`src/rtl/noc_local_ni.sv`:
```
// Mesh local-port network interface: packetizes TX requests into header/body/tail flits and strips headers on RX.
// Latency: request or data word accept to flit valid is 1 cycle; RX flit accept to rx word valid is 1 cycle.
// Backpressure: sender_*/rx_* are registered stages held until accepted; a stage reloads on the cycle its contents leave.
// Optional error checking is enabled with `define NOC_NI_ERR_CHECK_EN (err_flags tied to 0 otherwise).

`ifndef Noc_Data_Width
`define Noc_Data_Width 32
`endif

module noc_local_ni #(
  parameter int X_ID    = 0,
  parameter int Y_ID    = 0,
  parameter int COORD_W = 4,
  parameter int LEN_W   = 8,
  parameter int W       = `Noc_Data_Width
) (
  input  logic               noc_clk,
  input  logic               noc_rst_n,
  input  logic               tx_req_valid,
  output logic               tx_req_ready,
  input  logic [COORD_W-1:0] tx_req_dest_x,
  input  logic [COORD_W-1:0] tx_req_dest_y,
  input  logic [LEN_W-1:0]   tx_req_len,
  input  logic               tx_data_valid,
  output logic               tx_data_ready,
  input  logic [W-1:0]       tx_data,
  output logic               sender_valid,
  input  logic               sender_ready,
  output logic [W-1:0]       sender_flit,
  output logic               sender_is_header,
  output logic               sender_is_tail,
  input  logic               receive_valid,
  output logic               receive_ready,
  input  logic [W-1:0]       receive_flit,
  input  logic               receive_is_header,
  input  logic               receive_is_tail,
  output logic               rx_valid,
  input  logic               rx_ready,
  output logic [W-1:0]       rx_data,
  output logic [COORD_W-1:0] rx_src_x,
  output logic [COORD_W-1:0] rx_src_y,
  output logic               rx_last,
  output logic [15:0]        rx_pkt_count,
  output logic [2:0]         err_flags
);

  // Header field boundaries, LSB first: dest_y, dest_x, src_y, src_x, len.
  localparam int HL = 4*COORD_W + LEN_W;

  typedef enum logic {T_IDLE, T_BODY} tx_state_e;
  typedef enum logic {R_IDLE, R_BODY} rx_state_e;

  // ---------------- TX path ----------------
  tx_state_e        tx_state_q, tx_state_d;
  logic [LEN_W-1:0] tx_rem_q, tx_rem_d;
  logic             snd_vld_q, snd_vld_d;
  logic [W-1:0]     snd_flit_q, snd_flit_d;
  logic             snd_hdr_q, snd_hdr_d;
  logic             snd_tail_q, snd_tail_d;
  logic             tx_adv;

  // The output stage can take a new flit when it is empty or draining this cycle.
  assign tx_adv        = !snd_vld_q || sender_ready;
  assign tx_req_ready  = (tx_state_q == T_IDLE) && tx_adv;
  assign tx_data_ready = (tx_state_q == T_BODY) && tx_adv;

  assign sender_valid     = snd_vld_q;
  assign sender_flit      = snd_flit_q;
  assign sender_is_header = snd_hdr_q;
  assign sender_is_tail   = snd_tail_q;

  // TX next state: build the header on request accept, then stream body words until remaining hits 1.
  always_comb begin
    tx_state_d = tx_state_q;
    tx_rem_d   = tx_rem_q;
    snd_vld_d  = snd_vld_q;
    snd_flit_d = snd_flit_q;
    snd_hdr_d  = snd_hdr_q;
    snd_tail_d = snd_tail_q;
    if (snd_vld_q && sender_ready) begin
      snd_vld_d = 1'b0;
    end
    if (tx_req_valid && tx_req_ready) begin
      snd_vld_d                            = 1'b1;
      snd_flit_d                           = '0;
      snd_flit_d[COORD_W-1:0]              = tx_req_dest_y;
      snd_flit_d[2*COORD_W-1:COORD_W]      = tx_req_dest_x;
      snd_flit_d[3*COORD_W-1:2*COORD_W]    = COORD_W'(Y_ID);
      snd_flit_d[4*COORD_W-1:3*COORD_W]    = COORD_W'(X_ID);
      snd_flit_d[HL-1:4*COORD_W]           = tx_req_len;
      snd_hdr_d                            = 1'b1;
      snd_tail_d                           = (tx_req_len == '0);
      if (tx_req_len != '0) begin
        tx_state_d = T_BODY;
        tx_rem_d   = tx_req_len;
      end
    end else if (tx_data_valid && tx_data_ready) begin
      snd_vld_d  = 1'b1;
      snd_flit_d = tx_data;
      snd_hdr_d  = 1'b0;
      snd_tail_d = (tx_rem_q == LEN_W'(1));
      tx_rem_d   = tx_rem_q - LEN_W'(1);
      if (tx_rem_q == LEN_W'(1)) begin
        tx_state_d = T_IDLE;
      end
    end
  end

  // TX state and output-stage registers.
  always_ff @(posedge noc_clk or negedge noc_rst_n) begin
    if (!noc_rst_n) begin
      tx_state_q <= T_IDLE;
      tx_rem_q   <= '0;
      snd_vld_q  <= 1'b0;
      snd_flit_q <= '0;
      snd_hdr_q  <= 1'b0;
      snd_tail_q <= 1'b0;
    end else begin
      tx_state_q <= tx_state_d;
      tx_rem_q   <= tx_rem_d;
      snd_vld_q  <= snd_vld_d;
      snd_flit_q <= snd_flit_d;
      snd_hdr_q  <= snd_hdr_d;
      snd_tail_q <= snd_tail_d;
    end
  end

  // ---------------- RX path ----------------
  rx_state_e          rx_state_q, rx_state_d;
  logic [COORD_W-1:0] pkt_sx_q, pkt_sx_d;
  logic [COORD_W-1:0] pkt_sy_q, pkt_sy_d;
  logic               rx_vld_q, rx_vld_d;
  logic [W-1:0]       rx_dat_q, rx_dat_d;
  logic [COORD_W-1:0] rx_sx_q, rx_sx_d;
  logic [COORD_W-1:0] rx_sy_q, rx_sy_d;
  logic               rx_last_q, rx_last_d;
  logic [15:0]        pkt_cnt_q, pkt_cnt_d;
  logic               rx_acc;

`ifdef NOC_NI_ERR_CHECK_EN
  logic [LEN_W-1:0] exp_q, exp_d;
  logic [LEN_W-1:0] cnt_q, cnt_d;
  logic [2:0]       err_q, err_d;
  logic [LEN_W-1:0] hdr_len;
  assign hdr_len   = receive_flit[HL-1:4*COORD_W];
  assign err_flags = err_q;
`else
  assign err_flags = 3'b000;
`endif

  // Headers are always taken in R_IDLE; body flits need the rx word stage free.
  assign receive_ready = (rx_state_q == R_IDLE) || !rx_vld_q || rx_ready;
  assign rx_acc        = receive_valid && receive_ready;

  assign rx_valid     = rx_vld_q;
  assign rx_data      = rx_dat_q;
  assign rx_src_x     = rx_sx_q;
  assign rx_src_y     = rx_sy_q;
  assign rx_last      = rx_last_q;
  assign rx_pkt_count = pkt_cnt_q;

  // RX next state: latch source on header, forward body words, count packets on tail.
  // The source is copied into the word stage with each word so a following header cannot disturb a held word.
  always_comb begin
    rx_state_d = rx_state_q;
    pkt_sx_d   = pkt_sx_q;
    pkt_sy_d   = pkt_sy_q;
    rx_vld_d   = rx_vld_q;
    rx_dat_d   = rx_dat_q;
    rx_sx_d    = rx_sx_q;
    rx_sy_d    = rx_sy_q;
    rx_last_d  = rx_last_q;
    pkt_cnt_d  = pkt_cnt_q;
`ifdef NOC_NI_ERR_CHECK_EN
    exp_d = exp_q;
    cnt_d = cnt_q;
    err_d = err_q;
`endif
    if (rx_vld_q && rx_ready) begin
      rx_vld_d = 1'b0;
    end
    if (rx_acc) begin
      if (receive_is_header) begin
        pkt_sx_d = receive_flit[4*COORD_W-1:3*COORD_W];
        pkt_sy_d = receive_flit[3*COORD_W-1:2*COORD_W];
`ifdef NOC_NI_ERR_CHECK_EN
        exp_d = hdr_len;
        cnt_d = '0;
        if (receive_flit[2*COORD_W-1:COORD_W] != COORD_W'(X_ID) ||
            receive_flit[COORD_W-1:0] != COORD_W'(Y_ID)) begin
          err_d[1] = 1'b1;
        end
        // A header cutting into a packet, or a header-only packet claiming a payload, is a length error.
        if (rx_state_q == R_BODY || (receive_is_tail && hdr_len != '0)) begin
          err_d[2] = 1'b1;
        end
`endif
        if (receive_is_tail) begin
          pkt_cnt_d  = pkt_cnt_q + 16'd1;
          rx_state_d = R_IDLE;
        end else begin
          rx_state_d = R_BODY;
        end
      end else if (rx_state_q == R_BODY) begin
        rx_vld_d  = 1'b1;
        rx_dat_d  = receive_flit;
        rx_sx_d   = pkt_sx_q;
        rx_sy_d   = pkt_sy_q;
        rx_last_d = receive_is_tail;
`ifdef NOC_NI_ERR_CHECK_EN
        cnt_d = cnt_q + LEN_W'(1);
        if (receive_is_tail ? (cnt_d != exp_q) : (cnt_d == exp_q)) begin
          err_d[2] = 1'b1;
        end
`endif
        if (receive_is_tail) begin
          pkt_cnt_d  = pkt_cnt_q + 16'd1;
          rx_state_d = R_IDLE;
        end
      end else begin
        // Body flit with no packet open: swallowed.
`ifdef NOC_NI_ERR_CHECK_EN
        err_d[0] = 1'b1;
`endif
      end
    end
  end

  // RX state, word stage and packet counter registers.
  always_ff @(posedge noc_clk or negedge noc_rst_n) begin
    if (!noc_rst_n) begin
      rx_state_q <= R_IDLE;
      pkt_sx_q   <= '0;
      pkt_sy_q   <= '0;
      rx_vld_q   <= 1'b0;
      rx_dat_q   <= '0;
      rx_sx_q    <= '0;
      rx_sy_q    <= '0;
      rx_last_q  <= 1'b0;
      pkt_cnt_q  <= '0;
    end else begin
      rx_state_q <= rx_state_d;
      pkt_sx_q   <= pkt_sx_d;
      pkt_sy_q   <= pkt_sy_d;
      rx_vld_q   <= rx_vld_d;
      rx_dat_q   <= rx_dat_d;
      rx_sx_q    <= rx_sx_d;
      rx_sy_q    <= rx_sy_d;
      rx_last_q  <= rx_last_d;
      pkt_cnt_q  <= pkt_cnt_d;
    end
  end

`ifdef NOC_NI_ERR_CHECK_EN
  // Length tracking and sticky error flags, cleared only by reset.
  always_ff @(posedge noc_clk or negedge noc_rst_n) begin
    if (!noc_rst_n) begin
      exp_q <= '0;
      cnt_q <= '0;
      err_q <= '0;
    end else begin
      exp_q <= exp_d;
      cnt_q <= cnt_d;
      err_q <= err_d;
    end
  end
`endif

endmodule

```
`config.mk`:
```
export PLATFORM = asap7
export DESIGN_NAME = noc_local_ni
export DESIGN_NICKNAME = d
export VERILOG_FILES = /design/src/rtl/noc_local_ni.sv
export SDC_FILE = /design/constraint.sdc
export NUM_CORES = 1
export LEC_CHECK = 0
export BUFFER_PORTS_ARGS = -buffer_cell BUFx2_ASAP7_75t_R
export CAP_MARGIN = 30
export CORE_ASPECT_RATIO = 0.8
export CORE_UTILIZATION = 47
export CORNER = TC
export DETAILED_ROUTE_END_ITERATION = 8
export PLACE_DENSITY = 0.8
export REMOVE_ABC_BUFFERS = 1
export SYNTH_ARGS = -nofsm -noshare
export SYNTH_HDL_FRONTEND = slang
export SYNTH_SLANG_ARGS = --single-unit
```
`constraint.sdc`:
```
# times in ps, capacitances in fF
create_clock -name noc_clk -period 265 [get_ports noc_clk]
set_input_delay 13.25 -clock noc_clk [delete_from_list [all_inputs] [get_ports noc_clk]]
set_output_delay 13.25 -clock noc_clk [all_outputs]
set_load 5 [all_outputs]
```
After elaboration in Yosys (flattened, before gate mapping)

Cells that the tools add are included.

Bits in registers: 111
Input port bits: 89
Output and inout bits: 99

Add/sub/neg operators: 2
Equal/unequal tests: 2
Mux-type cells: 26
Bitwise operators: 3
Reductions and logical operators: 23

Operators by type and width:

| kind                                                               | count |
|---|---|
| 32-bit two-way mux                                                 | 2 |
| 16-bit two-way mux                                                 | 3 |
| 8-bit two-way mux                                                  | 3 |
| 1-bit two-way mux                                                  | 18 |
| 16-bit by 1-bit adder with 16-bit output, second input constant    | 1 |
| 8-bit by 1-bit == test with 1-bit output, second input constant    | 1 |
| 8-bit zero test                                                    | 1 |
| 8-bit nonzero test                                                 | 1 |
| 8-bit by 1-bit subtractor with 8-bit output, second input constant | 1 |
| 1-bit logical AND                                                  | 7 |
| 2-bit AND reduction                                                | 3 |
| 3-bit AND reduction                                                | 2 |
| 2-bit nonzero test                                                 | 3 |
| 1-bit logical OR                                                   | 3 |
| 1-bit inverter                                                     | 3 |
| 3-bit nonzero test                                                 | 1 |
| 1-bit zero test                                                    | 2 |
| 2-bit by 1-bit != test with 1-bit output, second input constant    | 1 |

Logic depth before layout (Yosys ltp)

Gate-level depths: netlist of the first run.

Depth after elaboration: 6
Depth in mapped cells: 7
Depth with buffers taken out: 5

Least setup slack after synthesis of the first run

Ideal clock, no wire load.

Path kind: register to register
Start: register rx_state_q
End: register rx_dat_q[13], in the netlist rx_data[13]
Arrival: 241.5 ps
Data required time: 246.0 ps
Setup slack: 4.5 ps
Stages on the path, launching flop included: 7
Path buffers: 2
Cell sequence: DFFASRHQNx1 -> NOR3x2 -> INVx4 -> AND4x2 -> BUFx6f -> BUFx6f -> OA21x2

Word-level cells in the longest chain between the ends: 5

Ends and longest elaborated chain:

| what                                 | line | text |
|---|---|---|
| start: declaration                   | 129  | `rx_state_e rx_state_q, rx_state_d;` |
| start signal: assignment             | 242  | `rx_state_q <= rx_state_d;` |
| 1-bit inverter                       | 152  | `assign receive_ready = (rx_state_q == R_IDLE) \|\| !rx_vld_q \|\| rx_ready;` |
| 1-bit logical OR (2 in a row)        | 152  |  |
| via receive_ready                    | 33   | `output logic receive_ready,` |
| 1-bit logical AND                    | 153  | `assign rx_acc = receive_valid && receive_ready;` |
| 3-bit AND reduction (no source line) | -    |  |
| end signal: assignment               | 246  | `rx_dat_q <= rx_dat_d;` |
| end: declaration                     | 133  | `logic [W-1:0] rx_dat_q, rx_dat_d;` |

The timed path passes the listed nets, and every way through them passes these cells.
A chain may end at the register's enable or synchronous reset.

Worst setup path after layout of the first run

Start: register rx_state_q
End: register rx_dat_q[1], in the netlist rx_data[1]

Word-level cells in the longest chain between the ends: 5

Ends and longest elaborated chain:

| what                                   | line |
|---|---|
| 1-bit inverter                         | 152 |
| 1-bit logical OR (2 in a row)          | 152 |
| 1-bit logical AND                      | 153 |
| 3-bit AND reduction (no source line) * | - |

Every way passes the cells marked *; elsewhere a longest branch is shown, timed or not.

==> results.ini, run 1 <==
[setup_path]
critical_path.max_fanout = 34
path_class = register to register
crit_chain = NOR3x2, INVx4, AND4x2, BUFx12f, AND2x2, AO21x1
critPathMaxStageDelay_ps = 75
arrival_ps = 309
required_ps = 315
cpMaxStageDelayCell = DFFASRHQNx1
worstSetupEndpointType = register
startpoint_type = register

[power]
p_per_area_mw_per_mm2 = 18100
cellLeakagePower_nw = 80.7
ir_drop_v = 0.00898

[floorplanning]
die_width_um = 16.1
die_h_um = 13.3
ios = 188
die_area_um2 = 215
rows = 41
start_util_pct = 48.2
coreArea_um2 = 156

[outcome]
status = finished clean

[global_routing]
grt_pass1_wl_um = 3240
grt_start_max_net_pins = 39
overflow = 0
grt_pass1_vias = 6591
grt_use_total_pct = 11.5

[route]
m2Wirelength_um = 659
drc_errors = 0
drt_first_pass_iters = 4
antenna_left = 0
wl_m3_um = 1040
totalWireLength_um = 2080
first_iter_violations = 207
wl_m4_um = 256
dr_total_vias = 6898
viasPerCell = 6.39
wire_per_inst_um = 1.92

[synthesis]
synth_area_um2 = 75.2
synth_area_per_cell_um2 = 0.154
synth_warnings = 1
yosys.cell_types.count = 39
seq_area_frac_synth_pct = 56.0
yosys_register_bits = 111
synth_cells = 489

[cells_and_area]
final_common_cell = BUFx2
fillers = 701
final_cells = 1080
layout_common_cells = 374 x BUFx2, 111 x DFFASRHQNx1, 111 x TIEHIx1, 103 x INVx1, 58 x AO21x1
final_design_area_no_fill_um2 = 113
syn_to_final_growth_pct = 49.6
drive_gt1_share_pct = 50.2
antenna_cells = 0
nets = 1083
multi_input_area_um2 = 26.0
ff_latch_area_um2 = 42.1

[placement]
post-dp-hpwl_um = 1300
placed_cell_area_um2 = 95.8
port_buffers = 184
place_inst = 868
gp_congestion = 0.575

[sta]
fmax_ghz = 3.86
timing.hold.ws_ps = 3.77
worst_pin_slew_ps = 174
clock-skew-final_ps = 3.74
max_slew_margin_pct = 45.6
min_period_ps = 259
drv_slew = 0
rsz0062_at_grt = yes
setup_violations = 0
hold_violations = 0
fin_crit_sh_pct = 97.7

[run]
max-cap-violations = 0

[hold_path]
hp-class = input port to register

[clock_network]
clock-root-buffer = BUFx4
cts_tree = done
htree_levels = 3
cts_made_buffers = 9
clk_pin_slew_ps = 29
clock_latency_ps = 67
clk_path_buf_depth = 2
cts_num_sinks = 111

[worst paths after layout]
check                         startpoint      endpoint  slack [ps]  cells past startpoint
min                        tx_req_len[7]   tx_rem_q[7]           4                      4
max                           rx_state_q    rx_data[1]           6                      6
max in group asynchronous      noc_rst_n  sender_valid         177                      5
max reg2reg                   rx_state_q    rx_data[1]           6                      6
min reg2reg                  pkt_sy_q[2]   rx_src_y[2]          68                      2
min in group asynchronous      noc_rst_n   rx_data[10]           9                      5
[Yosys cell counts]
cell / instances / share of area (%)
NAND2x1: 12 / 1.4
AND4x2: 1 / 0.16
AND4x1: 4 / 0.54
AND5x1: 3 / 0.47
NOR3x1: 2 / 0.43
OAI22x1: 2 / 0.39
AOI22x1: 1 / 0.19
BUFx6f: 6 / 1.2
AO211x2: 1 / 0.31
AO21x1: 58 / 6.7
INVx4: 1 / 0.12
BUFx2: 12 / 1.2
NAND2x2: 1 / 0.19
AND2x2: 42 / 4.9
AO32x1: 32 / 5.0
OR3x1: 5 / 0.58
AO221x1: 6 / 1.2
OAI21x1: 4 / 0.62
XNOR2x1: 1 / 0.23
TIELOx1: 1 / 0.058
OR5x1: 2 / 0.31
DFFASRHQNx1: 111 / 56
TIEHIx1: 1 / 0.058
INVx1: 103 / 6.0
AOI211x1: 1 / 0.23
XNOR2x2: 13 / 2.8
OR2x2: 1 / 0.12
AND3x1: 5 / 0.58
OA211x2: 2 / 0.31
BUFx12f: 1 / 0.35
OR4x1: 9 / 1.2
OA21x2: 12 / 1.6
NOR2x1: 16 / 1.9
AOI21x1: 5 / 0.78
NOR3x2: 1 / 0.39
BUFx4f: 1 / 0.16
AO22x2: 3 / 0.58
BUFx3: 5 / 0.58
AO22x1: 2 / 0.35
[metal layers]
layer | global-route usage [%] | part of all wire, % | vias to the layer above
M7 | 0 | 0 | -
M6 | 0 | 0 | 0
M3 | 23.8 | 50 | 577
M2 | 23.6 | 32 | 3685
M5 | 4.37 | 5.9 | 0
M4 | 4.93 | 12 | 131
M1 | - | - | 2505
[what timing repair did]
item,4_1_cts,5_1_grt
endpoints found under the setup margin,1,59
gates cloned,0,0
hold buffers,178,14
endpoints found under the hold margin,121,14
pin swaps,1,2
setup buffers,1,4
gates resized for setup,1,5
[registers in the layout, indices dropped and copies added, names as in the netlist, 4 cells and up]
name,count
pkt_sx_q,4
rx_src_y,4
pkt_sy_q,4
rx_src_x,4
sender_flit,32
rx_pkt_count,16
tx_rem_q,8
rx_data,32
[per-stage QoR]
stage	TNS (ps)	setup slack, ps	utilization (%)	total power, W
after floorplan	-2262	-45.9	-	0.00139
after global placement	0	11.0	61.4	0.00166
after detailed placement	0	5.47	61.4	0.00167
after CTS	0	0.831	71.1	0.00201
after global routing	-3.51	-1.51	72.1	0.00209
final	0	6.02	72.1	0.00204
[area by class of cell]
type | instances | share of cell area, %
flip-flops and latches | 111 | 37.4
repair buffers | 407 | 27.1
multi-input cells | 247 | 23.1
tie cells | 114 | 4.43
inverters | 104 | 4.08
well taps | 82 | 2.13
clock buffers | 14 | 1.67
clock inverters | 1 | 0.0648
[report_power, final]
group          switching (W)  internal (W)
clock               0.000154      0.000136
combinational       0.000596      0.000401
sequential         0.0000813      0.000669
total               0.000831       0.00121
[cells by family (layout without fill, tap and decap cells)]
family	count (synthesis)	after routing	share of synthesized area [%]
compound gates	129	129	18.3
buf+inv	129	526	9.52
flops	111	111	56.0
simple gates	104	104	13.1
xor+xnor	14	14	3.01
other cells	2	114	0.116
[worst max-delay path: cells and delay by family (launching register included)]
| family | cells | cell delay [ps] |
|---|---|---|
| compound gates | 1 | 16 |
| flops | 1 | 75 |
| buf+inv | 2 | 40 |
| simple gates | 3 | 102 |
No activity file was read; power rests on OpenSTA's default activity.
==> run 2: changes to the inputs <==
Settings changed: BUFFER_PORTS_ARGS -buffer_cell BUFx2_ASAP7_75t_R to unset, CORE_UTILIZATION 47 to 57, DONT_BUFFER_PORTS set to 1, SLEW_MARGIN set to 0.
==> results.ini, run 2 (same netlist as run 1, synthesis figures left out) <==
[global_routing]
grt_util_m4_pct = 5.50  ; was 4.93%
grt_use_total_pct = 11.4  ; was 11.5%
m2_usage_pct = 23.3  ; was 23.6%
grt_pass1_vias = 5481  ; was 6,591
m3_usage_pct = 22.8  ; was 23.8%
grt_pass1_wl_um = 2690  ; was 3240 um
grt_busiest_layer = M2  ; was M3
overflow = 0  ; unchanged
grt_start_max_net_pins = 112  ; was 39

[setup_path]
critPathMaxStageDelay_ps = 76  ; was 75 ps
r2r-end = rx_data[0]  ; was rx_data[1]
reg2reg_depth = 6  ; unchanged
crit_family = simple AND/OR/NAND/NOR gates  ; unchanged
arrival_ps = 314  ; was 309 ps
crit_chain = NOR3x2, INVx4, AND4x2, BUFx3, AND2x2, AO21x1  ; was NOR3x2, INVx4, AND4x2, BUFx12f, AND2x2, AO21x1
rrSetupSlack_ps = 2  ; was 6 ps
startpoint_type = register  ; unchanged
critical_path.max_fanout = 13  ; was 34
required_ps = 316  ; was 315 ps
cpMaxStageDelayCell = DFFASRHQNx1  ; unchanged
r2r-start = rx_valid  ; was rx_state_q
worstSetupEndpointType = register  ; unchanged
critPathBufInv = 2  ; unchanged
path_class = register to register  ; unchanged

[sta]
timing.hold.ws_ps = -1.26  ; was 3.77 ps
min_period_ps = 263  ; was 259 ps
fin_crit_sh_pct = 99.3  ; was 97.7%
clock-skew-final_ps = 5.72  ; was 3.74 ps
worst_pin_slew_ps = 234  ; was 174 ps
setup_violations = 0  ; unchanged
max_slew_margin_pct = 26.8  ; was 45.6%
drv_slew = 0  ; unchanged
fmax_ghz = 3.80  ; was 3.86 GHz
hold_violations = 3  ; was 0

[placement]
placed_cell_area_um2 = 82.5  ; was 95.8 um^2
port_buffers = 0  ; was 184
gp_congestion = 0.592  ; was 0.575
post-dp-hpwl_um = 1130  ; was 1300 um

[clock_network]
clk_path_buf_depth = 2  ; unchanged
clock-root-buffer = BUFx4  ; unchanged
clock_latency_ps = 70  ; was 67 ps
cts_num_sinks = 111  ; unchanged
cts_tree = done  ; unchanged
cts_made_buffers = 9  ; unchanged
htree_levels = 3  ; unchanged
clk_pin_slew_ps = 34  ; was 29 ps

[cells_and_area]
final_design_area_no_fill_um2 = 106  ; was 113 um^2
antenna_cells = 0  ; unchanged
layout_common_cells = 289 x BUFx2, 111 x DFFASRHQNx1, 111 x TIEHIx1, 103 x INVx1, 58 x AO21x1  ; was 374 x BUFx2, 111 x DFFASRHQNx1, 111 x TIEHIx1, 103 x INVx1, 58 x AO21x1
nets = 997  ; was 1,083
drive_gt1_share_pct = 45.5  ; was 50.2%
final_common_cell = BUFx2  ; unchanged
syn_to_final_growth_pct = 40.8  ; was 49.6%

[floorplanning]
die_area_um2 = 182  ; was 215 um^2
rows = 37  ; was 41
ios = 188  ; unchanged
start_util_pct = 58.8  ; was 48.2%
coreArea_um2 = 128  ; was 156 um^2
die_h_um = 12.3  ; was 13.3 um
die_width_um = 14.8  ; was 16.1 um

[route]
antenna_left = 0  ; unchanged
wire_per_inst_um = 2.17  ; was 1.92 um
totalWireLength_um = 2140  ; was 2080 um
dr_total_vias = 6766  ; was 6,898
viasPerCell = 6.86  ; was 6.39
drc_errors = 0  ; unchanged
drt_first_pass_iters = 4  ; unchanged
first_iter_violations = 268  ; was 207

[power]
design_power_total_w = 0.00188  ; was 0.00204 W
cellLeakagePower_nw = 74.0  ; was 80.7 nW
p_per_area_mw_per_mm2 = 17700  ; was 18,100 mW/mm^2
ir_drop_v = 0.00695  ; was 0.00898 V

[hold_path]
hp-class = input port to asynchronous set/reset pin  ; was input port to register

[outcome]
failed_checks = hold timing
status = finished, violations left  ; was finished clean

[run]
max-cap-violations = 0  ; unchanged

==> run 2: cell types whose count changed in the layout (fill, tap and decap cells not counted), sizes merged <==
cell / delta
BUF: -91
INV: +4
CKINVDC: +1
==> run 2: timing repair <==
action,in CTS,in global routing
hold endpoints to repair,209,68
pin swaps,1,1
setup buffers,1,1
hold buffers,140,151
setup endpoints to repair,1,23
==> run 2: layer usage <==
metal | up-vias | routed length (um)
M1 | 2332 | -
M2 | 3473 | 586
M3 | 803 | 1070
M4 | 156 | 341
M5 | 2 | 142
M6 | 0 | 0
M7 | - | 0
==> run 2: cell type report <==
type	instances	area, um^2
clock inverters	6	0.758
flip-flops and latches	111	42.1
repair buffers	321	24.4
clock buffers	9	0.919
tie cells	114	4.99
fillers	455	22.0
multi-input cells	247	26.0
inverters	104	4.59
well taps	74	2.16
==> run 2: where the power goes <==
part / leakage [nW] / switching, W / total, W / internal, W
sequential: 19.1 / 0.0000858 / 0.000755 / 0.000669
clock: 1.73 / 0.000170 / 0.000244 / 0.0000747
combinational: 53.1 / 0.000571 / 0.000876 / 0.000305
==> run 2: worst max-delay path by stage <==
stage                       startpoint               to  slack, ps  cells past startpoint
after global routing        rx_state_q       rx_data[0]         -3                      6
after floorplan             rx_state_q       rx_data[0]        -46                      5
after global placement    sender_valid   sender_flit[9]         15                      4
after CTS                 sender_valid  sender_flit[17]          1                      4
after detailed placement  sender_valid  sender_flit[15]          4                      4
final                         rx_valid       rx_data[0]          2                      6
==> run 2: through the flow <==
| stage | cells | setup slack (ps) | utilization [%] | TNS, ps |
|---|---|---|---|---|
| floorplan | 576 | -45.9 | - | -2262 |
| global placement | 678 | 15.1 | 64.5 | 0 |
| detailed placement | 678 | 4.43 | 64.5 | 0 |
| CTS | 834 | 1.11 | 74.1 | 0 |
| global route | 986 | -3.05 | 82.8 | -8.20 |
| finish | 986 | 1.87 | 82.8 | 0 |
==> run 2: worst min-delay path, cell delays in order <==
cell and delay [ps]:
BUFx2 13, BUFx2 16, BUFx8 21, BUFx8 46
==> run 3: changes to the inputs <==
Settings changed: CTS_BUF_LIST set to BUFx16f_ASAP7_75t_R.
==> results.ini, run 3 (same netlist as run 1, synthesis figures left out) <==
[power]
combPwrFrac_pct = 40.4  ; was 46.7%
p_switching_w = 0.000812  ; was 0.000826 W
cellLeakagePower_nw = 67.9  ; was 74.0 nW
design_power_total_w = 0.00200  ; was 0.00188 W
internal_power_w = 0.00119  ; was 0.00105 W
ir_drop_v = 0.00762  ; was 0.00695 V
pwr-share-clk_pct = 21.9  ; was 13.0%
switching_share_pct = 40.5  ; was 44.1%
p_per_area_mw_per_mm2 = 20600  ; was 17,700 mW/mm^2
power.share.sequential_pct = 37.7  ; was 40.3%

[setup_path]
critPathBufInv = 2  ; unchanged
cpMaxStageDelayCell = DFFASRHQNx1  ; unchanged
arrival_ps = 290  ; was 314 ps
crit_family = simple AND/OR/NAND/NOR gates  ; unchanged
worstSetupEndpointType = register  ; unchanged
startpoint_type = register  ; unchanged
critical_path.max_fanout = 8  ; was 13
critPathMaxStageDelay_ps = 71  ; was 76 ps
crit_chain = NOR3x2, INVx4, AND4x2, BUFx2, AND2x2, AO21x1  ; was NOR3x2, INVx4, AND4x2, BUFx3, AND2x2, AO21x1
required_ps = 295  ; was 316 ps
path_class = register to register  ; unchanged

[outcome]
status = finished clean  ; was finished, violations left

[run]
max-cap-violations = 0  ; unchanged

[global_routing]
overflow = 0  ; unchanged
m3_usage_pct = 23.1  ; was 22.8%
grt_use_total_pct = 11.5  ; was 11.4%
grt_util_m4_pct = 5.52  ; was 5.50%
grt_pass1_wl_um = 2730  ; was 2690 um
m2_usage_pct = 24.0  ; was 23.3%
grt_busiest_layer = M2  ; unchanged
grt_start_max_net_pins = 112  ; unchanged
grt_pass1_vias = 5511  ; was 5,481

[route]
wl_m3_um = 817  ; was 1070 um
m2Wirelength_um = 531  ; was 586 um
wire_per_inst_um = 2.09  ; was 2.17 um
first_iter_violations = 207  ; was 268
drc_errors = 0  ; unchanged
viasPerCell = 6.85  ; was 6.86
dr_total_vias = 5733  ; was 6,766
antenna_left = 0  ; unchanged
drt_first_pass_iters = 4  ; unchanged
wl_m4_um = 271  ; was 341 um
totalWireLength_um = 1750  ; was 2140 um

[sta]
setup_violations = 0  ; unchanged
fin_crit_sh_pct = 98.4  ; was 99.3%
setup_tns_ps = 0  ; unchanged
min_period_ps = 261  ; was 263 ps
worst_pin_slew_ps = 233  ; was 234 ps
clock-skew-final_ps = 4.86  ; was 5.72 ps
hold_violations = 0  ; was 3
rsz0062_at_grt = yes
max_slew_margin_pct = 27.3  ; was 26.8%
fmax_ghz = 3.84  ; was 3.80 GHz
drv_slew = 0  ; unchanged

[floorplanning]
die_width_um = 14.8  ; unchanged
die_area_um2 = 182  ; unchanged
ios = 188  ; unchanged
rows = 37  ; unchanged
start_util_pct = 58.8  ; unchanged
coreArea_um2 = 128  ; unchanged
die_h_um = 12.3  ; unchanged

[clock_network]
cts_made_buffers = 9  ; unchanged
cts_num_sinks = 111  ; unchanged
clk_path_buf_depth = 2  ; unchanged
clk_pin_slew_ps = 14  ; was 34 ps
htree_levels = 3  ; unchanged
clock-root-buffer = BUFx16f  ; was BUFx4
cts_tree = done  ; unchanged
clock_latency_ps = 50  ; was 70 ps

[cells_and_area]
final_cells = 837  ; was 986
syn_to_final_growth_pct = 29.2  ; was 40.8%
layout_common_cells = 137 x BUFx2, 111 x DFFASRHQNx1, 111 x TIEHIx1, 103 x INVx1, 58 x AO21x1  ; was 289 x BUFx2, 111 x DFFASRHQNx1, 111 x TIEHIx1, 103 x INVx1, 58 x AO21x1
fillers = 564  ; was 455
final_common_cell = BUFx2  ; unchanged
drive_gt1_share_pct = 35.0  ; was 45.5%
nets = 848  ; was 997
antenna_cells = 0  ; unchanged
fin_util_pct = 76.0  ; was 82.8%

[placement]
port_buffers = 0  ; unchanged
place_inst = 678  ; unchanged
gp_congestion = 0.592  ; unchanged
post-dp-hpwl_um = 1130  ; unchanged

[hold_path]
hp-class = input port to register  ; was input port to asynchronous set/reset pin

==> run 3: cell types whose count changed in the layout (fill, tap and decap cells not counted) <==
cell | before | now
AND3x1 | 5 | 4
BUFx3 | 24 | 26
BUFx16f | 0 | 9
BUFx4 | 9 | 0
BUFx8 | 2 | 1
BUFx4f | 0 | 1
BUFx6f | 6 | 7
BUFx2 | 289 | 137
AND2x4 | 1 | 3
AND3x2 | 0 | 1
AND2x2 | 41 | 39
==> run 3: final cells by class <==
type	instances	area, um^2	share of cell area (%)
Tap cell	74	2.16	2.22
Clock inverter	6	0.758	0.780
Tie cell	114	4.99	5.13
Timing Repair Buffer	172	13.6	14.0
Clock buffer	9	2.89	2.97
Multi-Input combinational cell	247	26.1	26.9
Sequential cell	111	42.1	43.3
Inverter	104	4.59	4.73
==> run 3: final timing paths <==
| check | startpoint | to | slack (ps) | cells past startpoint |
|---|---|---|---|---|
| min | receive_flit[17] | rx_data[17] | 1 | 3 |
| max | rx_valid | rx_data[19] | 4 | 6 |
| min reg2reg | pkt_sy_q[0] | rx_src_y[0] | 69 | 2 |
| max reg2reg | rx_valid | rx_data[19] | 4 | 6 |
| min in group asynchronous | noc_rst_n | rx_pkt_count[5] | 6 | 3 |
| max in group asynchronous | noc_rst_n | sender_flit[7] | 175 | 3 |
==> run 3: repair_timing <==
| item | 4_1_cts | 5_1_grt |
|---|---|---|
| endpoints found under the setup margin | 0 | 35 |
| hold buffers | 135 | 1 |
| hold endpoints to repair | 190 | 1 |
| setup buffers | 0 | 5 |
==> run 3: worst min-delay path: cells and delay by family <==
| family | cells | cell delay, ps |
|---|---|---|
| buf+inv | 1 | 15 |
| compound gates | 1 | 17 |
| simple gates | 1 | 19 |
==> run 3: power groups by stage <==
stage / clock (W) / combinational (W) / sequential (W)
finish: 0.000439 / 0.000808 / 0.000756
detailed placement: 0 / 0.000729 / 0.000762
floorplan: 0 / 0.000629 / 0.000758
global route: 0.000454 / 0.000840 / 0.000765
CTS: 0.000442 / 0.000794 / 0.000754
global placement: 0 / 0.000719 / 0.000759
==> run 3: metal layers <==
| layer | up-vias | part of all wire (%) |
|---|---|---|
| M7 | - | 0 |
| M6 | 0 | 0 |
| M5 | 2 | 7.5 |
| M4 | 131 | 15 |
| M3 | 580 | 47 |
| M2 | 2986 | 30 |
| M1 | 2034 | - |
==> run 3: stage by stage <==
stage | hold WS [ps] | worst slack [ps] | cell area [um^2]
6_report | 1.44 | 4.30 | 97.1
5_1_grt | 0.123 | -3.10 | 97.1
4_1_cts | 0.176 | 3.55 | 96.1
3_5_place_dp | -5.90 | 4.43 | 82.5
3_3_place_gp | -6.08 | 15.1 | 82.5
2_1_floorplan | -7.91 | -45.9 | 77.5
